File: src/rtl/pixel_shift_engine_if.sv
// Bundle between the WS2812B frame shifter and its bit generator / loader.
// master drives the load and the bit-complete strobe; slave is the shift engine.
interface pixel_shift_engine_if #(
    parameter int FRAME_BITS = 96
);
    localparam int IDX_W = (FRAME_BITS > 1) ? $clog2(FRAME_BITS) : 1;

    logic                  loadRegister;
    logic [FRAME_BITS-1:0] loadValue;
    logic                  genDone;
    logic                  registerBit;
    logic                  bitValid;
    logic                  latching;
    logic                  frameDone;
    logic [IDX_W-1:0]      bitIndex;

    modport master (
        output loadRegister,
        output loadValue,
        output genDone,
        input  registerBit,
        input  bitValid,
        input  latching,
        input  frameDone,
        input  bitIndex
    );

    modport slave (
        input  loadRegister,
        input  loadValue,
        input  genDone,
        output registerBit,
        output bitValid,
        output latching,
        output frameDone,
        output bitIndex
    );
endinterface

File: src/rtl/pixel_shift_engine.sv
// Presents a WS2812B frame MSB-first to the bit generator one bit per genDone,
// then holds the line in a latch gap before repeating (ROTATE=1) or idling.
module pixel_shift_engine #(
    parameter int NUM_LEDS     = 4,
    parameter int BITS_PER_LED = 24,
    parameter int LATCH_CYCLES = 5000,
    parameter int ROTATE       = 1
) (
    input  logic                   clk,
    input  logic                   reset,
    pixel_shift_engine_if.slave    bus
);
    localparam int FRAME_BITS = NUM_LEDS * BITS_PER_LED;
    localparam int IDX_W      = (FRAME_BITS > 1) ? $clog2(FRAME_BITS) : 1;
    localparam int LAT_W      = (LATCH_CYCLES > 1) ? $clog2(LATCH_CYCLES) : 1;

    localparam logic [IDX_W-1:0] LAST_IDX   = IDX_W'(FRAME_BITS - 1);
    localparam logic [LAT_W-1:0] LAST_LATCH = LAT_W'(LATCH_CYCLES - 1);

    typedef enum logic [1:0] {
        IDLE,
        SHIFT,
        LATCH
    } engineState_e;

    engineState_e          stateReg;
    engineState_e          stateNext;
    logic [FRAME_BITS-1:0] shiftReg;
    logic [FRAME_BITS-1:0] shiftNext;
    logic [IDX_W-1:0]      indexReg;
    logic [IDX_W-1:0]      indexNext;
    logic [LAT_W-1:0]      latchCount;
    logic [LAT_W-1:0]      latchNext;
    logic                  bitValidComb;
    logic                  latchingComb;
    logic                  frameDoneComb;

    always_ff @(posedge clk or negedge reset) begin
        if (!reset) begin
            stateReg   <= IDLE;
            shiftReg   <= '0;
            indexReg   <= '0;
            latchCount <= '0;
        end else begin
            stateReg   <= stateNext;
            shiftReg   <= shiftNext;
            indexReg   <= indexNext;
            latchCount <= latchNext;
        end
    end

    // A load wins over everything; rotating rather than shifting means the register
    // is back at the loaded frame after FRAME_BITS bits, ready to resend.
    always_comb begin
        stateNext     = stateReg;
        shiftNext     = shiftReg;
        indexNext     = indexReg;
        latchNext     = latchCount;
        bitValidComb  = (stateReg == SHIFT);
        latchingComb  = (stateReg == LATCH);
        frameDoneComb = 1'b0;

        if (bus.loadRegister) begin
            shiftNext = bus.loadValue;
            indexNext = '0;
            latchNext = '0;
            stateNext = SHIFT;
        end else begin
            case (stateReg)
                IDLE: begin
                end
                SHIFT: begin
                    if (bus.genDone) begin
                        shiftNext = (shiftReg << 1) | (shiftReg >> (FRAME_BITS - 1));
                        if (indexReg == LAST_IDX) begin
                            indexNext = '0;
                            latchNext = '0;
                            stateNext = LATCH;
                        end else begin
                            indexNext = indexReg + IDX_W'(1);
                        end
                    end
                end
                LATCH: begin
                    if (latchCount == LAST_LATCH) begin
                        frameDoneComb = 1'b1;
                        latchNext     = '0;
                        stateNext     = (ROTATE != 0) ? SHIFT : IDLE;
                    end else begin
                        latchNext = latchCount + LAT_W'(1);
                    end
                end
                default: begin
                    stateNext = IDLE;
                end
            endcase
        end
    end

    assign bus.registerBit = shiftReg[FRAME_BITS-1];
    assign bus.bitIndex    = indexReg;
    assign bus.bitValid    = bitValidComb;
    assign bus.latching    = latchingComb;
    assign bus.frameDone   = frameDoneComb;

endmodule

File: src/flat_wrapper.sv
// flat-port wrapper written by rule: the top's interface ports become plain ports
module pixel_shift_engine_flat 
#(
    parameter int NUM_LEDS     = 4,
    parameter int BITS_PER_LED = 24,
    parameter int LATCH_CYCLES = 5000,
    parameter int ROTATE       = 1
)
  (clk, reset, bus_loadRegister, bus_loadValue, bus_genDone, bus_registerBit, bus_bitValid, bus_latching, bus_frameDone, bus_bitIndex);
  pixel_shift_engine_if #(.FRAME_BITS(96)) bus_i ();
  input  logic clk;
  input  logic reset;
  input wire logic [$bits(bus_i.loadRegister)-1:0] bus_loadRegister;
  input wire logic [$bits(bus_i.loadValue)-1:0] bus_loadValue;
  input wire logic [$bits(bus_i.genDone)-1:0] bus_genDone;
  output wire logic [$bits(bus_i.registerBit)-1:0] bus_registerBit;
  output wire logic [$bits(bus_i.bitValid)-1:0] bus_bitValid;
  output wire logic [$bits(bus_i.latching)-1:0] bus_latching;
  output wire logic [$bits(bus_i.frameDone)-1:0] bus_frameDone;
  output wire logic [$bits(bus_i.bitIndex)-1:0] bus_bitIndex;
  assign bus_i.loadRegister = bus_loadRegister;
  assign bus_i.loadValue = bus_loadValue;
  assign bus_i.genDone = bus_genDone;
  assign bus_registerBit = bus_i.registerBit;
  assign bus_bitValid = bus_i.bitValid;
  assign bus_latching = bus_i.latching;
  assign bus_frameDone = bus_i.frameDone;
  assign bus_bitIndex = bus_i.bitIndex;
  pixel_shift_engine #(.NUM_LEDS(NUM_LEDS), .BITS_PER_LED(BITS_PER_LED), .LATCH_CYCLES(LATCH_CYCLES), .ROTATE(ROTATE)) u_core (.clk(clk), .reset(reset), .bus(bus_i));
endmodule
File: config.mk
export PLATFORM = asap7
export DESIGN_NAME = pixel_shift_engine_flat
export DESIGN_NICKNAME = d
export VERILOG_FILES = /design/src/rtl/pixel_shift_engine_if.sv /design/src/rtl/pixel_shift_engine.sv /design/src/flat_wrapper.sv
export SDC_FILE = /design/constraint.sdc
export NUM_CORES = 1
export LEC_CHECK = 0
export BUFFER_PORTS_ARGS = -buffer_cell BUFx2_ASAP7_75t_R
export CORE_MARGIN = 1
export CORE_UTILIZATION = 35
export CORNER = BC
export CTS_CLUSTER_DIAMETER = 50
export DETAILED_ROUTE_END_ITERATION = 6
export HOLD_SLACK_MARGIN = 10.0
export PLACE_DENSITY = 0.58
export SYNTH_ARGS = -nofsm -noshare
export SYNTH_HDL_FRONTEND = slang
export SYNTH_SLANG_ARGS = --single-unit
File: constraint.sdc
# times in ps, capacitances in fF
create_clock -name clk -period 298 [get_ports clk]
set_clock_uncertainty 20 [all_clocks]
set_input_delay 59.6 -clock clk [delete_from_list [all_inputs] [get_ports clk]]
set_output_delay 59.6 -clock clk [all_outputs]
set_load 5 [all_outputs]
==> results of run 1 <==
## power breakdown
part,internal [mW],switching (mW)
sequential,0.530,0.0478
combinational,0.199,0.154
clock,0.446,0.277
## cells by family after synthesis
kind of cell / share of synthesized area
XOR/XNOR: 0.00175
buffers and inverters: 0.102
AO/OA/AOI/OAI: 0.258
other: 0.000479
AND/OR/NAND/NOR: 0.149
flip-flops: 0.489
## cell usage in the layout (no fill, tap or decap), types with 2 or more instances in the layout
| cell type | netlist | final |
|---|---|---|
| AND2x2_ASAP7_75t_R | 4 | 4 |
| NOR2x1_ASAP7_75t_R | 6 | 6 |
| TIEHIx1_ASAP7_75t_R | 1 | 118 |
| OA21x2_ASAP7_75t_R | 8 | 8 |
| AO21x1_ASAP7_75t_R | 114 | 114 |
| BUFx12_ASAP7_75t_R | 0 | 4 |
| INVx1_ASAP7_75t_R | 114 | 113 |
| BUFx2_ASAP7_75t_R | 27 | 319 |
| OR3x1_ASAP7_75t_R | 9 | 8 |
| INVx4_ASAP7_75t_R | 0 | 4 |
| OA211x2_ASAP7_75t_R | 98 | 98 |
| OR5x1_ASAP7_75t_R | 2 | 2 |
| BUFx6f_ASAP7_75t_R | 1 | 6 |
| OR2x2_ASAP7_75t_R | 5 | 5 |
| OR4x1_ASAP7_75t_R | 4 | 4 |
| INVx2_ASAP7_75t_R | 1 | 2 |
| NAND2x1_ASAP7_75t_R | 101 | 101 |
| OAI21x1_ASAP7_75t_R | 5 | 5 |
| INVx5_ASAP7_75t_R | 0 | 3 |
| BUFx10_ASAP7_75t_R | 0 | 16 |
| NOR3x1_ASAP7_75t_R | 3 | 3 |
| DFFASRHQNx1_ASAP7_75t_R | 118 | 118 |
| AND3x1_ASAP7_75t_R | 10 | 10 |
| BUFx3_ASAP7_75t_R | 11 | 12 |
| AOI21x1_ASAP7_75t_R | 2 | 2 |
| AND5x1_ASAP7_75t_R | 3 | 3 |
| AND4x1_ASAP7_75t_R | 3 | 3 |
| AO221x1_ASAP7_75t_R | 2 | 2 |
## cells in the mapped netlist (2+ instances only)
master                   instances  area [um^2]
OR5x1_ASAP7_75t_R                2        0.233
BUFx2_ASAP7_75t_R               27         1.97
BUFx3_ASAP7_75t_R               11        0.962
AND3x1_ASAP7_75t_R              10        0.875
OR3x1_ASAP7_75t_R                9        0.787
AND4x1_ASAP7_75t_R               3        0.306
AO221x1_ASAP7_75t_R              2        0.292
NAND2x1_ASAP7_75t_R            101         8.84
BUFx4f_ASAP7_75t_R               8        0.933
NOR3x1_ASAP7_75t_R               3        0.481
OA211x2_ASAP7_75t_R             98         11.4
DFFASRHQNx1_ASAP7_75t_R        118         44.7
OR2x2_ASAP7_75t_R                5        0.437
AND5x1_ASAP7_75t_R               3        0.350
OAI21x1_ASAP7_75t_R              5        0.583
INVx1_ASAP7_75t_R              114         4.99
OR4x1_ASAP7_75t_R                4        0.408
AND2x2_ASAP7_75t_R               4        0.350
AO21x1_ASAP7_75t_R             114         9.97
AOI21x1_ASAP7_75t_R              2        0.233
OA21x2_ASAP7_75t_R               8        0.816
NOR2x1_ASAP7_75t_R               6        0.525
## critical path: cells and delay by family, from the launching register on
family / cells / cell delay (ps)
buffers and inverters: 1 / 20
flip-flops: 1 / 55
AND/OR/NAND/NOR: 3 / 69
## layer usage
layer / GRT usage / vias up
M1: - / 2953
M2: 0.170 / 4093
M3: 0.151 / 325
M4: 0.0260 / 76
M5: 0.0210 / 0
M6: 0 / 0
M7: 0 / -
## area by class of cell
| class | instances | share of cell area |
|---|---|---|
| clock buffer | 24 | 0.0366 |
| inverter | 115 | 0.0401 |
| timing repair buffer | 335 | 0.198 |
| tap | 118 | 0.0273 |
| clock inverter | 8 | 0.00578 |
| multi-input combinational | 382 | 0.296 |
| sequential | 118 | 0.355 |
| tie | 118 | 0.0409 |
## metrics by stage
stage / hold WS [ps] / cells / utilization / power [mW] / area [um^2]
floorplan: 22.7 / 781 / - / 0.821 / 96.5
global placement: 33.7 / 978 / 0.412 / 0.880 / 106
detailed placement: 33.8 / 978 / 0.412 / 0.880 / 106
CTS: 10.3 / 1206 / 0.489 / 1.66 / 125
global route: 10.0 / 1218 / 0.492 / 1.71 / 126
finish: 12.7 / 1218 / 0.492 / 1.65 / 126
## worst min-delay path by stage
stage	end	slack [ps]	depth (start not counted)
6_report	u_core.shiftReg[13]	13	4
5_1_grt	u_core.shiftReg[13]	10	4
4_1_cts	u_core.shiftReg[21]	10	4
3_5_place_dp	u_core.bus.bitIndex[3]	34	2
3_3_place_gp	u_core.bus.bitIndex[3]	34	2
2_1_floorplan	u_core.bus.bitIndex[0]	23	0
## registers in the layout, indices dropped and copies added, names as in the netlist
register	count
u_core.bus.bitIndex	7
u_core.stateReg	2
u_core.latchCount	13
u_core.shiftReg	96
==> summary by stage, run 1 <==
Setup path
Measured in cells, the most critical reg-to-reg path has a length of 7. The startpoint of the worst setup timing path is u_core.latchCount[8]. On the worst path, the slowest cell contributes a delay of about 55 ps. The worst setup path is of the register to output pin kind.

The kind of end point of the critical path is an output pin. Walking the worst path, the cells encountered are NOR2x1 > AND5x1 > AND4x1 > BUFx2. The most critical setup path has its endpoint at bus_frameDone. On the critical path, the stage with the largest delay is an instance of DFFASRHQNx1_ASAP7_75t_R. The critical path data required time is ~220 ps. In this run the critical register-to-register path is captured at u_core.shiftReg[8].

The data arrival time of the critical path is around 210 ps. The critical path launch point type is a register. In this run the worst path has a maximum fanout of 6. The internal reg-to-reg setup slack is between 50 and 60 ps.

The worst register-to-register path begins at u_core.stateReg[1].

Clocking
The quantity of hold-fixing buffers added after cts is ~200. The number of buffers on the longest clock path is 2. Counting every sink on the clock net gives between 100 and 150.

The worst-skew pair later-pin latency is 62 ps. The CTS tree is done. The post-CTS setup buffer count is 0.

In this run, post-CTS repair resized a total of 0 instances. After clock tree synthesis, the clock-pin slew on the worst setup and hold paths is between 10 and 15 ps. The total clock buffers created by CTS is 17. The number of H-tree branching levels is 4. The cell chosen for the clock root is BUFx4_ASAP7_75t_R.

Hold path
The worst hold path begins at bus_loadValue[13]. The worst hold path belongs to the class input pin to register.

Drt
Routed signal wires occupy layers up through M5. After detailed routing, the M4 layer carries ~160 um of wire. The total detailed-routing wirelength is between 1500 and 2000 um. The violation count after the first detailed-route iteration is 190. In the routed design, unresolved DRC markers number 0. The M3 routed wirelength is between 900 and 1000 um. In this run the remaining antenna-violating nets after routing total 0. The first-pass detailed-route iteration total is 4. After detailed routing, the wire length on M2 is between 700 and 800 um. The average vias per placed instance is between 6 and 7. The final routed wire length divided by cell count is around 1.6 um. The detailed router placed ~7,400 vias in this run.

Floorplanning
The width of the chip is between 15 and 20 um. The placement row count is 59. In this run the standard cell core region covers around 260 um^2. The overall die area is about 330 um^2.

The die is 18.2 um tall. The starting density of the core is 0.356. 111 I/O pins were placed.

Layout
The count of nets after finishing is ~1,200. The multi-input combinational cell area is roughly 37 um^2. The sequential cells in the finished layout cover a total of 44.7 um^2. The layout filler cell count is ~1,400. The total inserted antenna cells is 0. The layout-stage area growth over the synthesis result is 38.0%. Of the cells placed in the final design, the portion with a size suffix greater than 1 is 0.443.

Synth
Counting flops with an async set or reset pin after synthesis yields a share of 1.00. The number of distinct library cell variants in the gate-level netlist after synthesis is 29. The post-synthesis area per instance is roughly 0.14 um^2. Synthesis produced a netlist whose cell count is 664. The fraction of the yosys area taken by sequential cells is 0.489. For this run, the number of Yosys warnings is 1.

The flip-flop and latch count after synthesis is about 120. The area of the mapped netlist is 91.4 um^2. The primary flip-flop cell chosen by synthesis mapping is DFFASRHQNx1_ASAP7_75t_R.

STA
The minimum clock period is around 290 ps. The final count of negative-setup-slack endpoints is 0. The count of final hold-check violations came to 0. Adding up every negative setup slack in the final design gives 0 ps. The max-slew violation total from the final report is 0.

The worst setup slack after layout is 12.5 ps. The worst pin sits at a relative slew slack of 0.541. Setup repair after global routing left no endpoint under its margin.

Derived from the worst setup path, the maximum achievable clock frequency is about 3500 MHz. In the finished design, the share of the clock period the worst path needs comes to 0.958. The pin slew with the least headroom to its limit is about 150 ps.

Place
The final weighted congestion in routability-driven placement is approximately 0.53. Detailed placement finished with a half-perimeter wire length of roughly 1200 um. OpenSTA, run right after detailed placement, puts the worst setup slack at 43.9 ps. The count of buffers added on input and output ports is between 100 and 150.

Power and ir drop
VDD sags by at most 0.00391 V. The static leakage power is 59.9 nW. For this design the ratio of total power to cell area is 13,100 mW/mm^2.

GRT
The global-route wire length before repair is between 3000 and 4000 um. The number of global-route vias before repair is 7,119. Global routing finished with a remaining overflow of 0. The global router's overall resource usage is 0.0751. The largest net degree at the start of global routing is between 100 and 150.

Status
The run finished with clean final reports.

Job
Max-cap violations in this run came to 0.
(Power assumes the default switching activity.)
==> inputs of run 2 (changes only) <==
--- a/config.mk
+++ b/config.mk
@@ -9,6 +9,7 @@
 export CORE_MARGIN = 1
 export CORE_UTILIZATION = 35
 export CORNER = BC
+export CTS_BUF_LIST = BUFx8_ASAP7_75t_R
 export CTS_CLUSTER_DIAMETER = 50
 export DETAILED_ROUTE_END_ITERATION = 6
 export HOLD_SLACK_MARGIN = 10.0
==> constraint.sdc (replaced) <==
# times in ps, capacitances in fF
create_clock -name clk -period 360 [get_ports clk]
set_clock_uncertainty 20 [all_clocks]
set_input_delay 72 -clock clk [delete_from_list [all_inputs] [get_ports clk]]
set_output_delay 72 -clock clk [all_outputs]
set_load 5 [all_outputs]
==> run 2 against run 1 <==
Net effect: die area is the same; worst hold slack gained 2.6 ps; sequential power shrank 17%; critical path type unchanged; largest power group is now registers; critical endpoint unchanged; utilization shrank 6.7 points; non-clock buffer count shrank 215; routed wire length shrank 6.9%; final cell count shrank 18%; register-to-register slack gained 40 ps; combinational power shrank 32%; via count shrank 12%; final area shrank 14%.
==> summary by stage, run 2 (same netlist as run 1, synthesis figures left out) <==
Status
Outcome: finished, final reports clean (unchanged).

Place
The HPWL after detailed placement is 1200 um (was 1240 um). The count of port buffers added during placement is 110 (unchanged). The final weighted congestion in routability-driven placement was 0.533 (about the same). The worst setup timing slack at the placement stage came to 73.8 ps (was 43.9 ps).

Layout
The share of post-route cells with drive strength above 1 is 0.303 (was 0.443). The final standard cell utilization of the core is 0.425 (was 0.492). The register with the most flip-flops is u_core.shiftReg (unchanged). The total inserted antenna cells is 0 (unchanged).

The layout filler cell count came to 1,421 (was 1,384). The count of nets after finishing came to 972 (was 1,187). The layout-stage area growth over the synthesis result is 19.2% (was 38.0%).

Most used cells in the layout excluding fill and tap cells: 118 x DFFASRHQNx1_ASAP7_75t_R, 118 x TIEHIx1_ASAP7_75t_R, 117 x INVx1_ASAP7_75t_R, 114 x AO21x1_ASAP7_75t_R, 110 x BUFx2_ASAP7_75t_R (was 319 x BUFx2_ASAP7_75t_R, 118 x DFFASRHQNx1_ASAP7_75t_R, 118 x TIEHIx1_ASAP7_75t_R, 114 x AO21x1_ASAP7_75t_R, 113 x INVx1_ASAP7_75t_R). The flip-flop count of the largest register, all copies and words added is 96 (unchanged).

STA
Counting I/O delays and the setup requirement, the final critical path takes about 280 ps. The aggregate negative setup slack is 0 ps (unchanged). The post-route worst hold slack is 15.4 ps (was 12.7 ps). The worst max-slew margin expressed relative to the limit was 0.327 (was 0.541).

The maximum frequency from static timing analysis is around 3500 MHz. The count of final hold-check violations came to 0 (unchanged). The final count of negative-setup-slack endpoints is 0 (unchanged). The pin slew with the least headroom to its limit is 215 ps (was 147 ps). Unrepaired setup endpoints after global routing: false (unchanged).

The max-slew violation total from the final report came to 0 (unchanged). The final worst-path cycle share is 0.786. The worst setup slack after layout is 77.2 ps (was 12.5 ps).

Setup path
The internal reg-to-reg setup slack is 95 ps (was 56 ps). The critical path launch point type is a register (unchanged). The endpoint of the worst-slack reg-to-reg timing path was u_core.shiftReg[90] (was u_core.shiftReg[8]).

The worst setup path category is register to output pin (unchanged). The stage delay of the slowest cell on the critical path is 55 ps (about the same). The worst reg2reg path depth came to 6 (was 7). The data arrival time of the critical path is 191 ps (was 206 ps).

The critical path data required time is 268 ps (was 218 ps). Cell Chain, Critical Path: NOR2x1 > AND5x1 > AND4x1 > BUFx2 (unchanged). The combined buffer and inverter count along the critical path was 1 (unchanged). The instance count on the critical path is 4 (unchanged). The launch instance of the worst register-to-register path was u_core.stateReg[1] (unchanged). The largest driver fanout on the critical path came to 6 (unchanged). The family of cells with the greatest summed delay on the critical path is simple AND/OR/NAND/NOR gates (unchanged). The kind of end point of the critical path is an output pin (unchanged).

The highest-delay cell along the critical path is DFFASRHQNx1_ASAP7_75t_R (unchanged).

Clocking
The number of clock sinks was 118 (unchanged). The post-CTS clock slew at the launch and capture registers of the worst setup and hold paths is 13 ps (was 12 ps). The worst-skew pair later-pin latency was 48 ps (was 62 ps). The CTS tree was done (unchanged).

The number of H-tree branching levels is 4 (unchanged). The cell chosen for the clock root was BUFx8_ASAP7_75t_R (was BUFx4_ASAP7_75t_R). The number of buffers on the longest clock path is 2 (unchanged). The total clock buffers created by CTS is 17 (unchanged).

GRT
The aggregate global routing overflow is 0 (unchanged). The global-route wire length before repair is 2910 um (was 3240 um). The largest net degree at the start of global routing is 104 (unchanged). The global router's overall resource usage is 0.0696 (was 0.0751). The number of global-route vias before repair came to 5,967 (was 7,119).

Power and ir drop
The cell area power density is 10,700 mW/mm^2 (was 13,100 mW/mm^2). The sequential cell fraction of total power is 0.409 (was 0.349). The reported net switching power is 0.355 mW (was 0.479 mW). The switching share of power was 0.304 (was 0.289). The static leakage power is 48.5 nW (was 59.9 nW). The worst supply voltage drop on vdd is 0.00406 V (was 0.00391 V). The part of the power in the clock network is 0.386 (was 0.437).

The internal power is 0.814 mW (was 1.18 mW). The fraction of power consumed by combinational cells is 0.206 (was 0.214). The overall power consumption is 1.17 mW (was 1.65 mW).

Drt
The first-pass detailed-route iteration total was 4 (unchanged). The violation count after the first detailed-route iteration is 250 (was 190). The count of nets left with antenna violations after detail routing was 0 (unchanged). The number of vias after detailed routing is 6,583 (was 7,447).

The total detailed-routing wirelength is 1840 um (was 1980 um). The DRC violations left is 0 (unchanged). The final routed wire length divided by cell count came to 1.84 um (was 1.62 um). The average vias per placed instance came to 6.56 (was 6.11).

Floorplanning
The count of pins on the block boundary was 111 (unchanged). The width of the chip is 18.2 um (unchanged). The placement row count came to 59 (unchanged).

The floorplan die height came to 18.2 um (unchanged). The overall die area is 330 um^2 (unchanged). The area of the core is 256 um^2 (unchanged).

The starting density of the core is 0.356 (unchanged).

Hold path
The worst hold path cell count is 2 (was 4). The class of the worst hold path is input pin to register (unchanged). The hold path endpoint is u_core.shiftReg[0] (was u_core.shiftReg[13]). The source of the worst hold timing path is bus_loadValue[0] (was bus_loadValue[13]).

Job
The max capacitance violation total is 0 (unchanged).
[run 2: changes by cell type in the layout (fill, tap and decap cells not counted), moves of 3 or more]
cell / delta
BUFx2_ASAP7_75t_R: -209
BUFx8_ASAP7_75t_R: +18
BUFx10_ASAP7_75t_R: -16
BUFx3_ASAP7_75t_R: -5
BUFx12_ASAP7_75t_R: -4
INVx1_ASAP7_75t_R: +4
INVx2_ASAP7_75t_R: +4
BUFx6f_ASAP7_75t_R: -3
INVx5_ASAP7_75t_R: -3
[run 2: what timing repair did]
action                                  CTS  global route
endpoints found under the setup margin    0             0
setup buffers                             0             0
gates resized for setup                   0             0
hold buffers                              1             0
endpoints found under the hold margin    13             0
[run 2: worst max-delay path by stage]
stage,start,end
global route,u_core.latchCount[8],bus_frameDone
CTS,u_core.latchCount[8],bus_frameDone
floorplan,bus_loadRegister,bus_frameDone
detailed placement,bus_genDone,u_core.shiftReg[3]
global placement,bus_genDone,u_core.shiftReg[3]
finish,u_core.latchCount[8],bus_frameDone
[run 2: metal layers]
layer	track usage	wire, um	up-vias
M7	0	0	-
M6	0	0	0
M5	0.0253	80	0
M4	0.0253	148	74
M3	0.129	853	315
M2	0.165	760	3671
M1	-	-	2523
[run 2: stage by stage]
| stage | area [um^2] | instances |
|---|---|---|
| after floorplan | 96.5 | 781 |
| after global placement | 105 | 970 |
| after detailed placement | 105 | 970 |
| after CTS | 109 | 1003 |
| after global routing | 109 | 1003 |
| final | 109 | 1003 |
[run 2: power by group through the flow]
stage	Clock [mW]	Combinational, mW	Sequential, mW
floorplan	0	0.198	0.481
global placement	0	0.239	0.486
detailed placement	0	0.240	0.485
CTS	0.458	0.241	0.478
global route	0.475	0.254	0.481
finish	0.451	0.241	0.478
[run 2: final cells by class]
class / instances / area, um^2 / area share
multi-input cells: 382 / 37.3 / 0.343
tie cells: 118 / 5.16 / 0.0474
repair buffers: 120 / 9.07 / 0.0833
flip-flops and latches: 118 / 44.7 / 0.411
inverters: 115 / 5.06 / 0.0464
clock buffers: 19 / 3.32 / 0.0305
well taps: 118 / 3.44 / 0.0316
clock inverters: 13 / 0.802 / 0.00736
==> inputs of run 3 (changes only) <==
--- a/config.mk
+++ b/config.mk
@@ -5,6 +5,7 @@
 export SDC_FILE = /design/constraint.sdc
 export NUM_CORES = 1
 export LEC_CHECK = 0
+export ABC_AREA = 1
 export BUFFER_PORTS_ARGS = -buffer_cell BUFx2_ASAP7_75t_R
 export CORE_MARGIN = 1
 export CORE_UTILIZATION = 35
==> constraint.sdc (replaced) <==
# times in ps, capacitances in fF
create_clock -name clk -period 295 [get_ports clk]
set_clock_uncertainty 20 [all_clocks]
set_input_delay 59 -clock clk [delete_from_list [all_inputs] [get_ports clk]]
set_output_delay 59 -clock clk [all_outputs]
set_load 5 [all_outputs]
==> run 3 against run 2 <==
Net effect: clock power grew 29%; sequential power grew 46%; count of clock-buffer cells in the layout shrank 1; routed wire length shrank 4.9%; die area shrank 2.8%; flip-flop and latch count is the same; synthesized cell count shrank 12%; critical path depth grew 2; area after synthesis shrank 3.1%; largest power group unchanged.
==> summary by stage, run 3 <==
Synth
The area share of the largest cell type after synthesis came to 0.505 (was 0.489). The async set or reset register ratio after synthesis came to 1.00 (unchanged). The fraction of the yosys area taken by sequential cells was 0.505 (was 0.489).

The number of instances in the synthesized netlist is 585 (was 664). The most used standard cell by instance count after synthesis is INVx1_ASAP7_75t_R (was DFFASRHQNx1_ASAP7_75t_R). The area of the mapped netlist came to 88.5 um^2 (was 91.4 um^2). The number of warning messages in the yosys log was 1 (unchanged). The flip-flop and latch count after synthesis is 118 (unchanged). Synth area leaders: DFFASRHQNx1_ASAP7_75t_R 51%, AO221x1_ASAP7_75t_R 15%, AND2x2_ASAP7_75t_R 9.6% (was DFFASRHQNx1_ASAP7_75t_R 49%, OA211x2_ASAP7_75t_R 13%, AO21x1_ASAP7_75t_R 11%). The primary flip-flop cell chosen by synthesis mapping is DFFASRHQNx1_ASAP7_75t_R (unchanged).

The number of distinct library cell variants in the gate-level netlist after synthesis is 30 (was 29). The cell type with the largest total area after synthesis is DFFASRHQNx1_ASAP7_75t_R (unchanged). The post-synthesis area per instance came to 0.151 um^2 (was 0.138 um^2). List of most frequent post-synthesis cells: 120 x INVx1_ASAP7_75t_R, 118 x DFFASRHQNx1_ASAP7_75t_R, 97 x AND2x2_ASAP7_75t_R, 94 x AO221x1_ASAP7_75t_R, 29 x OAI21x1_ASAP7_75t_R (was 118 x DFFASRHQNx1_ASAP7_75t_R, 114 x AO21x1_ASAP7_75t_R, 114 x INVx1_ASAP7_75t_R, 101 x NAND2x1_ASAP7_75t_R, 98 x OA211x2_ASAP7_75t_R).

STA
The maximum frequency from static timing analysis is between 3000 and 4000 MHz. The worst max-slew margin expressed relative to the limit is 0.550 (was 0.327). The count of final hold-check violations is 0 (unchanged). The final worst-path cycle share is 0.929. Unrepaired setup endpoints after global routing: false (unchanged). The aggregate negative setup slack is 0 ps (unchanged).

The pin slew with the least headroom to its limit is 144 ps (was 215 ps). The final count of negative-setup-slack endpoints is 0 (unchanged). Subtracting the final worst setup slack from the clock period gives 274 ps. The max-slew violation total from the final report is 0 (unchanged).

Layout
The final standard cell utilization of the core was 0.433 (was 0.425). The total inserted antenna cells is 0 (unchanged). The multi-input combinational cell area is 34.8 um^2 (was 37.3 um^2). The share of post-route cells with drive strength above 1 is 0.338 (was 0.303).

The count of nets after finishing came to 909 (was 972). The flip-flop count of the largest register, all copies and words added came to 96 (unchanged). The layout-stage area growth over the synthesis result was 21.6% (was 19.2%).

The post-layout instance count excluding filler cells is 938 (was 1,003). The final instance area is 108 um^2 (was 109 um^2). Most used cells in the layout excluding fill and tap cells: 120 x INVx1_ASAP7_75t_R, 118 x DFFASRHQNx1_ASAP7_75t_R, 118 x TIEHIx1_ASAP7_75t_R, 111 x BUFx2_ASAP7_75t_R, 97 x AND2x2_ASAP7_75t_R (was 118 x DFFASRHQNx1_ASAP7_75t_R, 118 x TIEHIx1_ASAP7_75t_R, 117 x INVx1_ASAP7_75t_R, 114 x AO21x1_ASAP7_75t_R, 110 x BUFx2_ASAP7_75t_R). The register with the most flip-flops is u_core.shiftReg (unchanged). The total area of sequential cells came to 44.7 um^2 (unchanged).

The layout filler cell count is 1,296 (was 1,421). The most frequent standard cell in the layout excluding fill and tap cells is INVx1_ASAP7_75t_R.

Drt
The DRC violations left is 0 (unchanged). The final routed wire length divided by cell count is 1.87 um (was 1.84 um). The number of vias after detailed routing is 6,085 (was 6,583). The average vias per placed instance is 6.49 (was 6.56). The total detailed-routing wirelength is 1750 um (was 1840 um). The count of nets left with antenna violations after detail routing is 0 (unchanged). The first-pass detailed-route iteration total is 4 (unchanged). The violation count after the first detailed-route iteration is 239 (was 250).

Clocking
The worst-skew pair later-pin latency came to 47 ps (was 48 ps). The post-CTS setup buffer count was 0 (unchanged). The CTS tree is done (unchanged).

The post-CTS clock slew at the launch and capture registers of the worst setup and hold paths is 14 ps (was 13 ps). The number of H-tree branching levels is 4 (unchanged). The total clock buffers created by CTS was 17 (unchanged). The number of buffers on the longest clock path was 2 (unchanged). The number of clock sinks is 118 (unchanged).

The cell chosen for the clock root is BUFx8_ASAP7_75t_R (unchanged).

Setup path
The largest driver fanout on the critical path is 3 (was 6). The kind of end point of the critical path is an output pin (unchanged). The critical path data required time is 216 ps (was 268 ps). The critical path launch point type is a register (unchanged). The data arrival time of the critical path is 195 ps (was 191 ps). The internal reg-to-reg setup slack came to 68 ps (was 95 ps).

The worst setup path category is register to output pin (unchanged).

Power and ir drop
The cell area power density is 16,300 mW/mm^2 (was 10,700 mW/mm^2). The internal power is 1.14 mW (was 0.814 mW). The fraction of power consumed by combinational cells was 0.271 (was 0.206).

The reported net switching power came to 0.610 mW (was 0.355 mW). The switching share of power is 0.348 (was 0.304). The worst supply voltage drop on vdd is 0.00568 V (was 0.00406 V). The sequential cell fraction of total power was 0.398 (was 0.409). The part of the power in the clock network is 0.331 (was 0.386). The static leakage power is 47.0 nW (was 48.5 nW).

Job
The max capacitance violation total was 0 (unchanged).

Floorplanning
The placement row count is 58 (was 59). The overall die area came to 320 um^2 (was 330 um^2). The starting density of the core is 0.356 (about the same). The width of the chip came to 17.9 um (was 18.2 um). The count of pins on the block boundary was 111 (unchanged). The area of the core is 249 um^2 (was 256 um^2).

The floorplan die height is 17.9 um (was 18.2 um).

GRT
The largest net degree at the start of global routing is 83 (was 104). The global router's overall resource usage was 0.0675 (was 0.0696). The aggregate global routing overflow is 0 (unchanged). The global-route wire length before repair is 2780 um (was 2910 um). The number of global-route vias before repair is 5,623 (was 5,967).

Status
Outcome: finished, final reports clean (unchanged).

Place
The count of port buffers added during placement is 110 (unchanged). The HPWL after detailed placement is 1200 um (about the same). The final weighted congestion in routability-driven placement is 0.522 (was 0.533). The cell count after placement is 905 (was 970). The instance area at placement is 103 um^2 (was 105 um^2).

Hold path
The class of the worst hold path is input pin to register (unchanged).
## run 3: cell count changes after synthesis, sizes merged, moves of 7 or more
cell	previous run	this run
XOR2	0	8
INV	115	124
AND2	4	98
NOR2	6	23
BUF	48	36
OAI21	5	29
AO21	115	4
NAND2	101	24
OA211	98	0
OR3	9	2
AO221	2	94
## run 3: critical path, stage by stage, from the launching register on
cell	delay (ps)
DFFASRHQNx1_ASAP7_75t_R	44
INVx1_ASAP7_75t_R	16
OR3x1_ASAP7_75t_R	24
NOR2x1_ASAP7_75t_R	12
AND2x2_ASAP7_75t_R	15
AND3x1_ASAP7_75t_R	16
BUFx2_ASAP7_75t_R	19
## run 3: final timing paths
path | start | endpoint | cells past startpoint
max | u_core.latchCount[6] | bus_frameDone | 6
min | bus_loadValue[7] | u_core.shiftReg[7] | 3
max reg2reg | u_core.stateReg[1] | u_core.shiftReg[48] | 6
min reg2reg | u_core.shiftReg[35] | u_core.shiftReg[36] | 2
max in group asynchronous | reset | u_core.shiftReg[41] | 3
min in group asynchronous | reset | u_core.shiftReg[2] | 2
## run 3: layout make-up
class / count / area share
clock buffer: 18 / 0.0293
clock inverter: 14 / 0.0133
inverter: 124 / 0.0511
multi-input combinational: 306 / 0.323
sequential: 118 / 0.416
tap: 116 / 0.0314
tie: 118 / 0.0480
timing repair buffer: 124 / 0.0879
## run 3: power groups by stage
stage | sequential (mW) | clock (mW) | combinational (mW)
final | 0.698 | 0.580 | 0.476
after global routing | 0.703 | 0.608 | 0.503
after CTS | 0.698 | 0.589 | 0.478
after detailed placement | 0.707 | 0 | 0.476
after global placement | 0.707 | 0 | 0.477
after floorplan | 0.703 | 0 | 0.416
## run 3: cell families after synthesis
| group | share of synthesized area |
|---|---|
| buffers and inverters | 0.101 |
| other | 0.000494 |
| and+or+nand+nor | 0.162 |
| xor gates and xnor gates | 0.0163 |
| DFF | 0.505 |
| AOI/OAI and AO/OA | 0.214 |
## run 3: per-stage QoR
stage | setup slack, ps | power, mW | hold WS, ps
after floorplan | 82.4 | 1.12 | 22.1
after global placement | 71.0 | 1.18 | 28.6
after detailed placement | 71.1 | 1.18 | 28.1
after CTS | 17.7 | 1.77 | 14.1
after global routing | 13.5 | 1.81 | 13.0
final | 20.8 | 1.75 | 15.9
## run 3: layer usage
layer  vias up  GRT usage  wire length, um  part of all wire
M7           -          0                0                 0
M6           0          0                0                 0
M5           0     0.0221               67             0.038
M4          85     0.0213              153             0.087
M3         367      0.124              803              0.46
M2        3354      0.166              727              0.42
M1        2279          -                -                 -
## run 3: what timing repair did
action	CTS	global route
hold endpoints to repair	1	0
gates resized for setup	0	0
hold buffers	1	0
endpoints found under the setup margin	0	0
